## config.mk

```make
export PLATFORM = asap7
export DESIGN_NAME = imem_line_responder_flat
export DESIGN_NICKNAME = d
export VERILOG_FILES = /design/src/rtl/imem_line_responder_pkg.sv /design/src/rtl/imem_line_responder_if.sv /design/src/rtl/imem_line_store.sv /design/src/rtl/imem_line_responder.sv /design/src/flat_wrapper.sv
export SDC_FILE = /design/constraint.sdc
export NUM_CORES = 1
export LEC_CHECK = 0
export ABC_AREA = 1
export BUFFER_PORTS_ARGS = -buffer_cell BUFx2_ASAP7_75t_R
export CAP_MARGIN = 10
export CORE_AREA = 0.8 0.8 23 23.2
export CORNER = TC
export CTS_BUF_LIST = BUFx8_ASAP7_75t_R BUFx16f_ASAP7_75t_R
export DETAILED_ROUTE_END_ITERATION = 10
export DIE_AREA = 0 0 23.8 24
export PLACE_DENSITY = 0.72
export SLEW_MARGIN = 20
export SYNTH_ARGS = -nofsm -noshare
export SYNTH_HDL_FRONTEND = slang
export SYNTH_SLANG_ARGS = --single-unit
```

## constraint.sdc

```tcl
# times in ps, capacitances in fF
create_clock -name clk -period 390 [get_ports clk]
set_input_delay 19.5 -clock clk [delete_from_list [all_inputs] [get_ports clk]]
set_output_delay 19.5 -clock clk [all_outputs]
set_load 5 [all_outputs]
```

## src/rtl/imem_line_responder_pkg.sv

```systemverilog
// imem_line_responder_pkg: shared constants, types and helpers for the fetch line responder
package imem_line_responder_pkg;
  localparam int LINE_BYTES = 32;
  localparam int BURST_BEATS = 4;
  localparam int BEAT_WIDTH = 64;
  localparam int OFFSET_BITS = $clog2(LINE_BYTES);
  localparam int BEAT_BITS = $clog2(BURST_BEATS);
  typedef enum logic [1:0] {IDLE, REQ, FILL} imem_resp_state_t;
  typedef logic [255:0] line_t;
  function automatic logic [31:0] word_of(input line_t line, input logic [2:0] idx);
    return line[{idx, 5'b0} +: 32];
  endfunction
endpackage

```

## src/rtl/imem_line_responder_if.sv

```systemverilog
// imem_line_responder_if: fetch-side word port plus backing-memory burst port
interface imem_line_responder_if;
  import imem_line_responder_pkg::*;
  logic [31:0] imem_addr;
  logic [3:0] imem_rmask;
  logic [31:0] imem_rdata;
  logic imem_resp;
  logic [31:0] bmem_addr;
  logic bmem_read;
  logic bmem_ready;
  logic [BEAT_WIDTH-1:0] bmem_rdata;
  logic bmem_rvalid;
  modport master (
    output imem_addr, imem_rmask, bmem_ready, bmem_rdata, bmem_rvalid,
    input imem_rdata, imem_resp, bmem_addr, bmem_read
  );
  modport slave (
    input imem_addr, imem_rmask, bmem_ready, bmem_rdata, bmem_rvalid,
    output imem_rdata, imem_resp, bmem_addr, bmem_read
  );
endinterface

```

## src/rtl/imem_line_store.sv

```systemverilog
// imem_line_store: single 32-byte line buffer with beat write port and word read port
module imem_line_store
  import imem_line_responder_pkg::*;
#(
  parameter logic [26:0] RESET_TAG = 27'h0
) (
  input  logic                  clk,
  input  logic                  rst,
  input  logic                  wr_en,
  input  logic [BEAT_BITS-1:0]  wr_beat,
  input  logic [BEAT_WIDTH-1:0] wr_data,
  input  logic                  set_valid,
  input  logic [26:0]           set_tag,
  input  logic                  clr_valid,
  input  logic [2:0]            rd_idx,
  output logic [31:0]           rd_word,
  output logic [26:0]           tag,
  output logic                  valid
);
  line_t line;
  always_ff @(posedge clk)
    if (wr_en) line[{wr_beat, 6'b0} +: BEAT_WIDTH] <= wr_data;
  always_ff @(posedge clk) begin
    if (rst) begin
      valid <= 1'b0;
      tag <= RESET_TAG;
    end else if (set_valid) begin
      valid <= 1'b1;
      tag <= set_tag;
    end else if (clr_valid) begin
      valid <= 1'b0;
    end
  end
  assign rd_word = word_of(line, rd_idx);
endmodule

```

## src/rtl/imem_line_responder.sv

```systemverilog
// imem_line_responder: answers fetch word requests from one line buffer, refilling by 4-beat bursts on miss
module imem_line_responder
  import imem_line_responder_pkg::*;
#(
  parameter logic [26:0] RESET_TAG = 27'h0
) (
  input logic clk,
  input logic rst,
  imem_line_responder_if.slave bus
);
  imem_resp_state_t state, state_d;
  logic [29:0] req_addr, req_addr_d;
  logic [BEAT_BITS-1:0] beat_cnt, beat_cnt_d;
  logic resp, resp_d;
  logic [31:0] rdata, rdata_d;
  logic req, hit, wr_en, set_valid, clr_valid, line_valid;
  logic [26:0] line_tag;
  logic [31:0] line_word, fill_word;
  logic [2:0] rd_idx;
  logic unused_addr_bits;
  assign unused_addr_bits = ^bus.imem_addr[1:0];
  assign req = bus.imem_rmask != 4'h0;
  assign hit = line_valid && line_tag == bus.imem_addr[31:5];
  assign wr_en = state == FILL && bus.bmem_rvalid;
  assign rd_idx = state == IDLE ? bus.imem_addr[4:2] : req_addr[2:0];
  // The requested word may arrive in the final beat, which is not in the store yet.
  assign fill_word = &req_addr[2:1] ? (req_addr[0] ? bus.bmem_rdata[63:32] : bus.bmem_rdata[31:0]) : line_word;
  imem_line_store #(.RESET_TAG(RESET_TAG)) u_store (
    .clk       (clk),
    .rst       (rst),
    .wr_en     (wr_en),
    .wr_beat   (beat_cnt),
    .wr_data   (bus.bmem_rdata),
    .set_valid (set_valid),
    .set_tag   (req_addr[29:3]),
    .clr_valid (clr_valid),
    .rd_idx    (rd_idx),
    .rd_word   (line_word),
    .tag       (line_tag),
    .valid     (line_valid)
  );
  always_comb begin
    state_d = state;
    req_addr_d = req_addr;
    beat_cnt_d = beat_cnt;
    resp_d = 1'b0;
    rdata_d = rdata;
    set_valid = 1'b0;
    clr_valid = 1'b0;
    case (state)
      IDLE: if (req && hit) begin
        resp_d = 1'b1;
        rdata_d = line_word;
      end else if (req) begin
        req_addr_d = bus.imem_addr[31:2];
        clr_valid = 1'b1;
        state_d = REQ;
      end
      REQ: if (bus.bmem_ready) begin
        beat_cnt_d = '0;
        state_d = FILL;
      end
      FILL: if (bus.bmem_rvalid) begin
        beat_cnt_d = beat_cnt + 1'b1;
        if (&beat_cnt) begin
          set_valid = 1'b1;
          resp_d = 1'b1;
          rdata_d = fill_word;
          state_d = IDLE;
        end
      end
      default: state_d = IDLE;
    endcase
  end
  always_ff @(posedge clk) begin
    if (rst) begin
      state <= IDLE;
      req_addr <= '0;
      beat_cnt <= '0;
      resp <= 1'b0;
      rdata <= '0;
    end else begin
      state <= state_d;
      req_addr <= req_addr_d;
      beat_cnt <= beat_cnt_d;
      resp <= resp_d;
      rdata <= rdata_d;
    end
  end
  assign bus.imem_resp = resp;
  assign bus.imem_rdata = rdata;
  assign bus.bmem_read = state == REQ;
  assign bus.bmem_addr = {req_addr[29:3], {OFFSET_BITS{1'b0}}};
endmodule

```

## src/flat_wrapper.sv

```systemverilog
// flat-port wrapper written by rule: the top's interface ports become plain ports
module imem_line_responder_flat import imem_line_responder_pkg::*;
#(
  parameter logic [26:0] RESET_TAG = 27'h0
)
  (clk, rst, bus_imem_addr, bus_imem_rmask, bus_bmem_ready, bus_bmem_rdata, bus_bmem_rvalid, bus_imem_rdata, bus_imem_resp, bus_bmem_addr, bus_bmem_read);
  imem_line_responder_if bus_i ();
  input logic clk;
  input logic rst;
  input wire logic [$bits(bus_i.imem_addr)-1:0] bus_imem_addr;
  input wire logic [$bits(bus_i.imem_rmask)-1:0] bus_imem_rmask;
  input wire logic [$bits(bus_i.bmem_ready)-1:0] bus_bmem_ready;
  input wire logic [$bits(bus_i.bmem_rdata)-1:0] bus_bmem_rdata;
  input wire logic [$bits(bus_i.bmem_rvalid)-1:0] bus_bmem_rvalid;
  output wire logic [$bits(bus_i.imem_rdata)-1:0] bus_imem_rdata;
  output wire logic [$bits(bus_i.imem_resp)-1:0] bus_imem_resp;
  output wire logic [$bits(bus_i.bmem_addr)-1:0] bus_bmem_addr;
  output wire logic [$bits(bus_i.bmem_read)-1:0] bus_bmem_read;
  assign bus_i.imem_addr = bus_imem_addr;
  assign bus_i.imem_rmask = bus_imem_rmask;
  assign bus_i.bmem_ready = bus_bmem_ready;
  assign bus_i.bmem_rdata = bus_bmem_rdata;
  assign bus_i.bmem_rvalid = bus_bmem_rvalid;
  assign bus_imem_rdata = bus_i.imem_rdata;
  assign bus_imem_resp = bus_i.imem_resp;
  assign bus_bmem_addr = bus_i.bmem_addr;
  assign bus_bmem_read = bus_i.bmem_read;
  imem_line_responder #(.RESET_TAG(RESET_TAG)) u_core (.clk(clk), .rst(rst), .bus(bus_i));
endmodule
```

# ---- After elaboration in Yosys (flattened, before gate mapping)
# Cells that the tools add are included.
dict set report totals {
  register_bits 351
  inputBits 104
  out_inout_bits 66
  wordCells 64
}
dict set report classes {
  n_addsub 2
  eq_ne 9
  n_shift 3
  muxes 27
  n_bitwise 1
  n_reduce_logical 14
}
# op n
set ops {}
lappend ops {{$bwmux W256} 1}
lappend ops {{$shift A64 B10 Y256 const A} 1}
lappend ops {{$shiftx A256 B9 Y32} 1}
lappend ops {{$shiftx A64 B10 Y256} 1}
lappend ops {{$mux W32} 5}
lappend ops {{$pmux W32 S2} 1}
lappend ops {{$eq A27 B27 Y1} 1}
lappend ops {{$mux W2} 7}
lappend ops {{$ne A2 B2 Y1 const B} 5}
lappend ops {{$neg A8 Y10} 1}
lappend ops {{$mux W1} 9}
lappend ops {{$pmux W2 S3} 1}
lappend ops {{$reduce_and A3 Y1} 2}
lappend ops {{$reduce_bool A2 Y1} 3}
lappend ops {{$reduce_and A5 Y1} 1}
lappend ops {{$pmux W2 S2} 1}
lappend ops {{$reduce_and A2 Y1} 2}
lappend ops {{$reduce_and A4 Y1} 1}
lappend ops {{$reduce_bool A4 Y1} 1}
lappend ops {{$logic_and A1 B1 Y1} 3}
lappend ops {{$mux W3} 1}
lappend ops {{$add A2 B1 Y2 const B} 1}
lappend ops {{$eq A2 B1 Y1 const B} 1}
lappend ops {{$eq A2 B2 Y1 const B} 1}
lappend ops {{4 further kinds} 4}

# ---- Longest topological paths before layout
# Gate-level depths: netlist of the first run.
dict set report depth {
  ltp_word 7
  depth_mapped 12
  ltp_nobuf 11
}

# ---- Modules after synthesis
# A second synthesis of the first run with hierarchy kept.
dict set report hier_totals {
  hier_cells 2341
  hier_area_um2 283.071
}
# mod n_inst cells_per_inst area_per_inst_um2 seq_area_each_um2
set modules_own_cells {}
lappend modules_own_cells {imem_line_store 1 1682 207.371 82.814}
lappend modules_own_cells {imem_line_responder 1 659 75.699 19.537}

# ---- Worst setup path before layout of the first run
# OpenSTA, ideal clock, no wires.
dict set report synth_path {
  path_kind {flip-flop to flip-flop}
  startpoint {register u_core.u_store.tag[8]}
  endpoint {register u_core.rdata[24] (netlist: u_core.bus.imem_rdata[24])}
  setup_ps 20.5
  arrival_time_ps 291.1
  t_required_ps 369.5
  setup_slack_ps 78.4
  path_stages_with_launch 12
  path_buffers 1
  synth_period_minus_slack_ps 311.6
  path_cell_list {DFFHQNx1 XOR2x1 NAND2x1 NOR2x1 NAND2x1 NOR2x1 NAND2x2 OAI21x1 INVx4 BUFx12f NOR2x2 NOR2x2}
}
dict set report synth_via {
  elab_chain_len 5
}
# item line_no
set synth_rtl {}
lappend synth_rtl {{start, declared} imem_line_store.sv:17} ;# output logic [26:0] tag,
lappend synth_rtl {{start signal, assigned} imem_line_store.sv:29} ;# tag <= set_tag;
lappend synth_rtl {{$eq A27 B27 Y1} imem_line_responder.sv:23} ;# assign hit = line_valid && line_tag == bus.imem_addr[31:5];
lappend synth_rtl {{$logic_and A1 B1 Y1} imem_line_responder.sv:23}
lappend synth_rtl {{$logic_and A1 B1 Y1} imem_line_responder.sv:51} ;# IDLE: if (req && hit) begin
lappend synth_rtl {{$ne A2 B2 Y1 (no line)} n/a}
lappend synth_rtl {{$reduce_and A4 Y1 (no line)} n/a}
lappend synth_rtl {{end signal, assigned} imem_line_responder.sv:87} ;# rdata <= rdata_d;
lappend synth_rtl {{end, declared} imem_line_responder.sv:15} ;# logic [31:0] rdata, rdata_d;
# Every way passes these cells.
# A chain may end at the register's enable or synchronous reset.

# ---- Final worst setup path of the first run
dict set report layout_path {
  startpoint {register u_core.state[1]}
  endpoint {register u_core.u_store.line[20]}
}
dict set report layout_via {
  elab_chain_len 2
}
# item line_no
set layout_rtl {}
lappend layout_rtl {{start, declared} imem_line_responder.sv:11} ;# imem_resp_state_t state, state_d;
lappend layout_rtl {{start signal, assigned} imem_line_responder.sv:83} ;# state <= state_d;
lappend layout_rtl {{$eq A2 B2 Y1} imem_line_responder.sv:24} ;# assign wr_en = state == FILL && bus.bmem_rvalid;
lappend layout_rtl {{$logic_and A1 B1 Y1} imem_line_responder.sv:24}
lappend layout_rtl {{end signal, assigned by index} imem_line_store.sv:22} ;# if (wr_en) line[{wr_beat, 6'b0} +: BEAT_WIDTH] <= wr_data;
lappend layout_rtl {{end, declared} imem_line_store.sv:20} ;# line_t line;
# Every way passes these cells.

==> results by group, run 1 <==
STA
  – Fmax: 2600 MHz
  – Setup total negative slack: 0 ps
  – RSZ-0062 raised after global routing: false
  – Worst slew margin: 0.416
  – Clock Skew: 11.2 ps
  – Setup violators final: 0
  – Fin crit share: 0.985
  – Min Tclk post-route: 384 ps
  – Final Hold Fails: 0
  – Slew Viols, Final: 0
  – Worst slew pin tran: 187 ps

CTS
  – Worst-Skew Late Latency: 93 ps
  – CTS buffer count: 21
  – CTS sink count: 351
  – CTS H-tree lvls: 1
  – Post-CTS setup buffer count: 0
  – Post_cts resized: 0
  – Max Root-Sink Buffers: 3
  – Worst-path clk slew: 17 ps
  – CTS tree: done
  – Clk Tree Root Cell: BUFx8

Floorplanning
  – Die height: 24 um
  – I/O pin total: 170
  – CORE AREA: 490 um2
  – Starting density of the core: 0.544
  – FP Rows: 82
  – Die Area: 571 um2
  – Chip width: 23.8 um

Drt
  – Via count: 19268
  – ANT nets after route: 0
  – First DRT Iteration DRCs: 340
  – First-pass detailed-route iteration total: 4
  – Routed wire length: 5.84 mm
  – Via/cell ratio: 7.05
  – DR WL/cell: 2.14 um
  – # DRC: 0

Worst hold path
  – HP Class: in2reg
  – Hold_sp: bus_imem_addr[2]
  – WHS Endpoint: u_core.req_addr[0]$_SDFFE_PP0P_
  – Hold path depth: 6

GRT
  – Largest net degree at the start of global routing: 105
  – Grt total ovfl: 0
  – Total track usage: 0.123
  – First-pass GRT wire length: 9.21 mm
  – Vias in the first global route: 18236

Worst setup path
  – Reg2reg path depth: 7
  – CP Class: reg2reg
  – Worst reg2reg startpoint: u_core.state[1]$_SDFFE_PP0P_
  – Crit Path Max Fanout: 62
  – Internal reg-to-reg setup slack: 6 ps
  – CP Data Required Time: 473 ps
  – Critical path arrival: 467 ps
  – CP startpoint kind: flip-flop
  – CP endpoint kind: flip-flop
  – Worst R2R End: u_core.u_store.line[20]$_DFFE_PP_

Yosys
  – Post-Syn Area per Cell: 0.125 um2
  – Synth Instances: 2132
  – Top_reg_cell synth: DFFHQNx1
  – Synth Warn #: 1
  – Synth Register Bits: 351
  – Synth unique cells: 38
  – Post-Synthesis Cell Area: 266 um2
  – Async set-reset flop share out of synthesis: 0
  – Sequential area share after synthesis: 0.384

Cells and area
  – FF/Latch Area: 102 um2
  – Final instance area: 310 um2
  – # diodes: 0
  – Area grow syn2layout: 16.2%
  – Fillers: 2571
  – Nets: 2662
  – Fraction of layout cells with a size suffix above 1: 0.307
  – Multi-input logic area: 141 um2

Placement
  – I/O Buffers: 162
  – Hpwl dp: 3.53 mm
  – Final Wtd Congestion: 0.541
  – Dpl cell area: 274 um2

Power
  – Static leakage: 274 nW
  – PwrDens: 10400 mW/mm2
  – Peak VDD IR: 4.31 mV

Flow run
  – Maxcap violations: 0

Run status
  – Status: finished clean
==> synthesized netlist by cell type, drive strengths merged (2+ instances only) <==
cell      n  share of area
AND2     90          0.030
AND3     56          0.018
AO21    363           0.12
AO22      2        0.00098
AOI21    69          0.030
AOI211   18          0.012
AOI22     2         0.0011
BUF     185          0.056
DFFHQN  351           0.38
INV     173          0.029
NAND2    88          0.030
NAND3    12         0.0072
NOR2    431           0.15
NOR3      2         0.0012
OA21      6         0.0023
OAI21   254           0.11
OAI22     4         0.0022
OR3       2        0.00066
XNOR2     5         0.0030
XOR2     14         0.0085
==> placed cells by master, fill, tap and decap left out, drive strengths merged, types with 4 or more instances in the layout <==
cell type	count
AND2	90
AND3	56
AO21	363
AOI21	69
AOI211	18
BUF	609
DFFHQN	351
INV	182
NAND2	88
NAND3	12
NOR2	431
OA21	6
OAI21	254
OAI22	4
TIELO	5
XNOR2	5
XOR2	14
==> cell type report <==
type,instances,share of cell area
clock buffer,25,0.0231
multi-input combinational,1422,0.457
inverter,173,0.0251
tie,5,0.000706
clock inverter,10,0.00278
tap,164,0.0154
sequential,351,0.331
timing repair buffer,584,0.146
==> worst max-delay path by stage <==
stage	to	slack (ps)	startpoint
after floorplan	u_core.bus.imem_rdata[24]$_SDFFE_PP0P_	78	u_core.u_store.tag[8]$_SDFFE_PP0P_
after global routing	u_core.bus.imem_rdata[25]$_SDFFE_PP0P_	1	u_core.state[1]$_SDFFE_PP0P_
after global placement	u_core.bus.imem_rdata[3]$_SDFFE_PP0P_	32	u_core.state[1]$_SDFFE_PP0P_
after CTS	u_core.u_store.line[20]$_DFFE_PP_	30	u_core.state[1]$_SDFFE_PP0P_
final	u_core.u_store.line[20]$_DFFE_PP_	6	u_core.state[1]$_SDFFE_PP0P_
after detailed placement	u_core.bus.imem_rdata[3]$_SDFFE_PP0P_	32	u_core.state[1]$_SDFFE_PP0P_
==> critical path, cell delays in order, from the launching register on <==
cell and delay (ps):
DFFHQNx1 90, INVx1 32, AND3x1 41, AND3x1 45
BUFx6f 38, NOR2x1 30, AO21x1 27, BUFx2 19
==> cells by family after synthesis <==
kind of cell | share of synthesized area
XOR/XNOR | 0.0115
buffers and inverters | 0.0849
AND/OR/NAND/NOR | 0.239
flip-flops | 0.384
other | 0.000164
AO/OA/AOI/OAI | 0.280
==> metal layers <==
layer  part of all wire  wire length (um)  vias to the layer above  GRT usage
M3                 0.50              2920                     1067      0.259
M4                0.092               540                      118     0.0191
M1                    -                 -                     7716          -
M6                    0                 0                        0          0
M5                0.020               116                        0     0.0183
M2                 0.39              2260                    10367      0.297
M7                    0                 0                        -          0
==> flip-flops by register name, summed over array words and instances, names as in the netlist <==
name,cells
u_core.u_store.line,256
u_core.bus.imem_rdata,32
u_core.req_addr,30
u_core.u_store.tag,27
u_core.beat_cnt,2
u_core.state,2
u_core.bus.imem_resp,1
u_core.u_store.valid,1
==> what timing repair did <==
action | 4_1_cts | 5_1_grt
hold buffers | 375 | 0
endpoints found under the setup margin | 0 | 0
endpoints found under the hold margin | 309 | 0
==> per-stage QoR <==
| step | hold WS, ps | utilization | power, mW | instances | setup WS [ps] |
|---|---|---|---|---|---|
| floorplan | 27.7 | - | 2.26 | 2136 | 78.4 |
| global placement | 47.4 | 0.560 | 2.35 | 2324 | 32.5 |
| detailed placement | 47.7 | 0.560 | 2.36 | 2324 | 32.0 |
| CTS | 0.676 | 0.632 | 3.22 | 2734 | 30.3 |
| global route | 2.62 | 0.632 | 3.30 | 2734 | 1.02 |
| finish | 5.77 | 0.632 | 3.21 | 2734 | 5.67 |
==> report_power, final <==
part	internal [mW]	switching (mW)
Sequential	1.37	0.124
Combinational	0.457	0.495
Clock	0.394	0.378
Power figures use the tool's default switching activity.
==> run 2: changes to the inputs <==
CTS_BUF_LIST = BUFx4_ASAP7_75t_R   (was BUFx8_ASAP7_75t_R BUFx16f_ASAP7_75t_R)
==> run 2 against run 1 <==
Non-clock buffer count is 83 higher. Register-to-register slack improved by 3 ps. Die area unchanged. Final cell count grew 5.7%. Critical endpoint is now u_core.bus.imem_rdata[27]$_SDFFE_PP0P_. Flip-flop and latch count is the same. Core utilization rose by 1.7 points. Design area grew 2.8%.
==> results by group, run 2 (synthesis gave the netlist of run 1 again) <==
STA
  – Slew Viols, Final: 0 (unchanged)
  – Final Hold Fails: 0 (unchanged)
  – Min Tclk post-route: 381 ps (-3.44 ps)
  – Clock Skew: 8.16 ps (-3.00 ps)
  – Worst slew pin tran: 186 ps (-0.984 ps)
  – RSZ-0062 raised after global routing: false
  – Worst slew margin: 0.419 (+0.00307)
  – Fin crit share: 0.977 (-0.00881)
  – Worst hold slack: 7.09 ps (+1.32 ps)
  – Fmax: 2630 MHz (+0.90%)
  – Setup WS post-layout: 9.10 ps (+3.44 ps)
  – Setup violators final: 0 (unchanged)
  – Setup total negative slack: 0 ps (unchanged)

CTS
  – Max Root-Sink Buffers: 3 (unchanged)
  – Worst-Skew Late Latency: 106 ps (+13 ps)
  – CTS buffer count: 60 (+190%)
  – CTS H-tree lvls: 2 (+1)
  – Clk Tree Root Cell: BUFx4
  – Post-CTS setup buffer count: 0 (unchanged)
  – CTS tree: done
  – CTS sink count: 351 (unchanged)
  – Worst-path clk slew: 20 ps (+2 ps)

GRT
  – Largest net degree at the start of global routing: 105 (unchanged)
  – First-pass GRT wire length: 9.48 mm (+2.9%)
  – Total track usage: 0.126 (+0.00384)
  – Grt total ovfl: 0 (unchanged)
  – Vias in the first global route: 19142 (+5.0%)

Worst setup path
  – Crit Path Max Fanout: 94 (+52%)
  – Crit-path most repeated cell: OAI21x1
  – Crit path largest cell delay: 85 ps (-5 ps)
  – Reg2reg path depth: 9 (+2)
  – Critical path arrival: 471 ps (+4 ps)
  – Worst R2R End: u_core.bus.imem_rdata[27]$_SDFFE_PP0P_
  – Internal reg-to-reg setup slack: 9 ps (+3 ps)
  – Crit. Startpoint: u_core.state[0]$_SDFFE_PP0P_
  – Worst path cell trace: NAND3x1 > NAND2x2 > BUFx24 > AND2x2 > OAI21x1 > OAI21x1 > OAI21x1 > NOR2x2 > NOR2x2
  – CP Class: reg2reg
  – Buf/Inv on CP: 1 (-2)
  – Slowest CP cell: DFFHQNx2
  – Top cell family by delay on the critical path: simple AND/OR/NAND/NOR gates
  – CP endpoint kind: flip-flop
  – Worst reg2reg startpoint: u_core.state[0]$_SDFFE_PP0P_
  – Levels on crit path: 9 (+2)
  – CP Data Required Time: 480 ps (+7 ps)
  – CP startpoint kind: flip-flop
  – Crit path to: u_core.bus.imem_rdata[27]$_SDFFE_PP0P_

Worst hold path
  – HP Class: in2reg
  – Hold path depth: 7 (+1)

Drt
  – First DRT Iteration DRCs: 295 (-13%)
  – ANT nets after route: 0 (unchanged)
  – Via count: 20055 (+4.1%)
  – M4 WL post-DR: 584 um (+8.1%)
  – M2 wire length: 2.26 mm (-0.27%)
  – Routed wire length: 5.99 mm (+2.5%)
  – Via/cell ratio: 6.94 (-1.5%)
  – DR WL/cell: 2.07 um (-3.0%)
  – First-pass detailed-route iteration total: 4 (unchanged)
  – WL M3: 2.99 mm (+2.4%)
  – # DRC: 0 (unchanged)

Power
  – Clock power share: 0.253 (+0.013)
  – Net Sw Power: 1.02 mW (+1.8%)
  – Int Power: 2.28 mW (+2.9%)
  – Static leakage: 280 nW (+2.2%)
  – Seq pwr share: 0.452 (-0.012)
  – Switching Share: 0.308 (-0.00216)
  – PwrDens: 10400 mW/mm2 (-0.23%)
  – Peak VDD IR: 4.00 mV (-7.2%)
  – Logic pwr share: 0.295 (about the same)

Cells and area
  – Largest Register: u_core.u_store.line
  – # diodes: 0 (unchanged)
  – Nets: 2784 (+4.6%)
  – Fillers: 2588 (+0.66%)
  – Fraction of layout cells with a size suffix above 1: 0.348 (+0.0409)
  – Most frequent cells in the layout: BUFx2 (620), NOR2x1 (388), AO21x1 (362)
  – Commonest non-fill, non-tap cell in the layout: BUFx2
  – Area grow syn2layout: 19.4%
  – Max reg flops: 256 (unchanged)

Floorplanning
  – Starting density of the core: 0.544 (unchanged)
  – CORE AREA: 490 um2 (unchanged)
  – FP Rows: 82 (unchanged)
  – Die height: 24 um (unchanged)
  – Die Area: 571 um2 (unchanged)
  – Chip width: 23.8 um (unchanged)
  – I/O pin total: 170 (unchanged)

Placement
  – Final Wtd Congestion: 0.541 (unchanged)
  – Pre-CTS WS: 32.0 ps (unchanged)
  – Hpwl dp: 3.53 mm (unchanged)
  – I/O Buffers: 162 (unchanged)

Flow run
  – Maxcap violations: 0 (unchanged)

Run status
  – Status: finished clean
-- run 2: cell count changes in the layout (fill, tap and decap cells not counted), moves of 3 or more --
cell and change:
INVx3 -3, BUFx16f -19, BUFx4 +97, BUFx8 -6, BUFx2 +83, INVx2 +6
-- run 2: worst min-delay path: stages --
cell	delay [ps]
BUFx2	15
BUFx2	19
BUFx2	19
NOR2x1	9
BUFx2	17
NOR2x1	9
BUFx2	18
-- run 2: what timing repair did --
action	in CTS	in global routing
gates resized for setup	0	2
hold endpoints to repair	350	3
hold buffers	455	3
setup endpoints to repair	0	7
-- run 2: power by group through the flow --
stage	logic [mW]	clock network (mW)	registers [mW]
floorplan	0.747	0	1.51
global placement	0.829	0	1.53
detailed placement	0.836	0	1.53
CTS	0.966	0.841	1.49
global route	1.02	0.883	1.50
finish	0.974	0.833	1.49
-- run 2: per-layer routing --
layer | GRT usage | part of all wire | vias up
M4 | 0.0256 | 0.098 | 179
M6 | 0 | 0 | 0
M2 | 0.296 | 0.38 | 10773
M1 | - | - | 7991
M7 | 0 | 0 | -
M5 | 0.0260 | 0.025 | 0
M3 | 0.266 | 0.50 | 1112
-- run 2: stage by stage --
stage / utilization / instances / instance area [um2] / total power, mW
floorplan: - / 2136 / 267 / 2.26
global placement: 0.560 / 2324 / 274 / 2.35
detailed placement: 0.560 / 2324 / 274 / 2.36
CTS: 0.649 / 2886 / 318 / 3.30
global route: 0.649 / 2889 / 318 / 3.40
finish: 0.649 / 2889 / 318 / 3.30
-- run 2: final cells by class --
cell class              count  area, um2  area share
inverters                 173       7.79      0.0245
repair buffers            667       51.1       0.161
clock buffers              97       9.90      0.0311
flip-flops and latches    351        102       0.322
tie cells                   5      0.219    0.000687
clock inverters            10      0.583     0.00183
multi-input cells        1422        141       0.444
well taps                 164       4.78      0.0150
-- run 2: worst min-delay path by stage --
stage | from | endpoint | slack [ps]
2_1_floorplan | bus_bmem_rdata[58] | u_core.u_store.line[122]$_DFFE_PP_ | 28
3_3_place_gp | bus_imem_addr[2] | u_core.req_addr[0]$_SDFFE_PP0P_ | 47
3_5_place_dp | bus_imem_addr[2] | u_core.req_addr[0]$_SDFFE_PP0P_ | 48
4_1_cts | bus_imem_addr[5] | u_core.req_addr[3]$_SDFFE_PP0P_ | 0.08
5_1_grt | bus_imem_addr[2] | u_core.req_addr[0]$_SDFFE_PP0P_ | 0.4
6_report | bus_imem_addr[7] | u_core.req_addr[5]$_SDFFE_PP0P_ | 7
==> run 3: changes to the inputs <==
RECOVER_POWER = 100   (was default)
==> run 3 against run 2 <==
Power about the same. Final cell count stayed put. First-iteration DRC count rose by 3.7%. Combinational power is essentially flat. Critical endpoint is now u_core.bus.imem_rdata[24]$_SDFFE_PP0P_. Clock-buffer cell count unchanged. Largest power group unchanged. Die area stayed put. Non-clock buffer count is the same. Core utilization down 0.071 points.
==> results by group, run 3 (synthesis gave the netlist of run 1 again) <==
Worst setup path
  – CP Class: reg2reg
  – Crit Path Max Fanout: 94 (unchanged)
  – Worst reg2reg startpoint: u_core.state[1]$_SDFFE_PP0P_
  – Critical path arrival: 477 ps (+6 ps)
  – CP Data Required Time: 479 ps (about the same)
  – CP startpoint kind: flip-flop
  – Worst R2R End: u_core.bus.imem_rdata[24]$_SDFFE_PP0P_
  – Internal reg-to-reg setup slack: 3 ps (-7 ps)
  – CP endpoint kind: flip-flop
  – Reg2reg path depth: 9 (unchanged)
  – Crit path to: u_core.bus.imem_rdata[24]$_SDFFE_PP0P_
  – Crit. Startpoint: u_core.state[1]$_SDFFE_PP0P_

CTS
  – Worst-Skew Late Latency: 106 ps (about the same)
  – CTS sink count: 351 (unchanged)
  – Max Root-Sink Buffers: 3 (unchanged)
  – CTS H-tree lvls: 2 (unchanged)
  – CTS buffer count: 60 (unchanged)
  – Clk Tree Root Cell: BUFx4
  – CTS tree: done
  – Worst-path clk slew: 18 ps (about the same)
  – Post-CTS setup buffer count: 0 (unchanged)

Floorplanning
  – Starting density of the core: 0.544 (unchanged)
  – Chip width: 23.8 um (unchanged)
  – Die Area: 571 um2 (unchanged)
  – FP Rows: 82 (unchanged)
  – I/O pin total: 170 (unchanged)
  – Die height: 24 um (unchanged)
  – CORE AREA: 490 um2 (unchanged)

Cells and area
  – Nets: 2784 (unchanged)
  – Commonest non-fill, non-tap cell in the layout: BUFx2
  – Largest Register: u_core.u_store.line
  – Max reg flops: 256 (unchanged)
  – Most frequent cells in the layout: BUFx2 (626), NOR2x1 (389), AO21x1 (362)
  – Area grow syn2layout: 19.3%
  – Fraction of layout cells with a size suffix above 1: 0.347 (-0.00110)
  – Post-layout util: 0.648 (-0.000714)
  – Fillers: 2591 (+0.12%)
  – # diodes: 0 (unchanged)

Power
  – Peak VDD IR: 4.00 mV (about the same)
  – Switching Share: 0.308 (about the same)
  – Clock power share: 0.253 (about the same)
  – Int Power: 2.28 mW (about the same)
  – Static leakage: 279 nW (-0.36%)
  – PwrDens: 10400 mW/mm2 (about the same)
  – Net Sw Power: 1.01 mW (-0.13%)
  – Logic pwr share: 0.295 (about the same)
  – Seq pwr share: 0.452 (about the same)

Worst hold path
  – HP Class: in2reg

Placement
  – Hpwl dp: 3.53 mm (unchanged)
  – Final Wtd Congestion: 0.541 (unchanged)
  – I/O Buffers: 162 (unchanged)

Drt
  – Via/cell ratio: 6.94 (about the same)
  – ANT nets after route: 0 (unchanged)
  – Via count: 20036 (-0.095%)
  – WL M3: 3.00 mm (+0.33%)
  – First-pass detailed-route iteration total: 4 (unchanged)
  – M2 wire length: 2.26 mm (+0.18%)
  – First DRT Iteration DRCs: 306 (+3.7%)
  – M4 WL post-DR: 567 um (-2.9%)
  – Routed wire length: 5.98 mm (about the same)
  – # DRC: 0 (unchanged)
  – DR WL/cell: 2.07 um (about the same)
  – Highest Signal Layer: M5

GRT
  – Vias in the first global route: 19142 (unchanged)
  – First-pass GRT wire length: 9.48 mm (unchanged)
  – Total track usage: 0.126 (unchanged)
  – Grt total ovfl: 0 (unchanged)
  – Largest net degree at the start of global routing: 105 (unchanged)

Flow run
  – Maxcap violations: 0 (unchanged)

STA
  – Setup total negative slack: 0 ps (unchanged)
  – Clock Skew: 8.47 ps (+0.313 ps)
  – Setup violators final: 0 (unchanged)
  – Worst slew pin tran: 247 ps (+60.5 ps)
  – Final Hold Fails: 0 (unchanged)
  – Fin crit share: 0.993 (+0.0167)
  – RSZ-0062 raised after global routing: false
  – Min Tclk post-route: 387 ps (+6.52 ps)
  – Worst slew margin: 0.230 (-0.189)
  – Fmax: 2580 MHz (-1.7%)
  – Slew Viols, Final: 0 (unchanged)

Run status
  – Status: finished clean
[run 3: metal layers]
layer  vias up  global-route usage
M2       10788               0.296
M4         174              0.0256
M3        1082               0.266
M7           -                   0
M5           0              0.0260
M1        7992                   -
M6           0                   0
[run 3: stage by stage]
step | instance area (um2) | power, mW | worst slack [ps] | hold WS, ps | instances
2_1_floorplan | 267 | 2.26 | 78.4 | 27.7 | 2136
3_3_place_gp | 274 | 2.35 | 32.5 | 47.4 | 2324
3_5_place_dp | 274 | 2.36 | 32.0 | 47.7 | 2324
4_1_cts | 318 | 3.30 | 28.5 | 0.0845 | 2886
5_1_grt | 318 | 3.40 | 1.85 | 0.443 | 2889
6_report | 318 | 3.29 | 2.58 | 6.76 | 2889
[run 3: how the worst min path moves through the flow]
stage	from	endpoint	slack [ps]	cells after the start
final	bus_imem_addr[7]	u_core.req_addr[5]$_SDFFE_PP0P_	7	7
after global routing	bus_imem_addr[2]	u_core.req_addr[0]$_SDFFE_PP0P_	0.4	7
after CTS	bus_imem_addr[5]	u_core.req_addr[3]$_SDFFE_PP0P_	0.08	7
after detailed placement	bus_imem_addr[2]	u_core.req_addr[0]$_SDFFE_PP0P_	48	3
after global placement	bus_imem_addr[2]	u_core.req_addr[0]$_SDFFE_PP0P_	47	3
after floorplan	bus_bmem_rdata[58]	u_core.u_store.line[122]$_DFFE_PP_	28	1
[run 3: what timing repair did]
item,4_1_cts,5_1_grt
setup endpoints to repair,0,7
endpoints found under the hold margin,350,3
hold buffers,455,3
resized for setup,0,2
[run 3: final cells by class]
type,instances,area [um2],area share
sequential,351,102,0.322
inverter,173,7.74,0.0244
tap,164,4.78,0.0150
multi-input combinational,1422,141,0.445
clock buffer,97,9.90,0.0311
clock inverter,10,0.583,0.00183
timing repair buffer,667,50.9,0.160
tie,5,0.219,0.000688
[run 3: worst max-delay path: stages (launching register included)]
cell      delay, ps
DFFHQNx2         86
NAND3x1          36
NAND2x2          23
BUFx24           34
AND2x2           54
OAI21x1          15
OAI21x1          12
OAI21x1          23
NOR2x2           17
NOR2x2           12
[run 3: power groups by stage]
stage / clock (mW) / combinational, mW / sequential, mW
floorplan: 0 / 0.747 / 1.51
global placement: 0 / 0.829 / 1.53
detailed placement: 0 / 0.836 / 1.53
CTS: 0.841 / 0.966 / 1.49
global route: 0.883 / 1.02 / 1.50
finish: 0.832 / 0.973 / 1.49
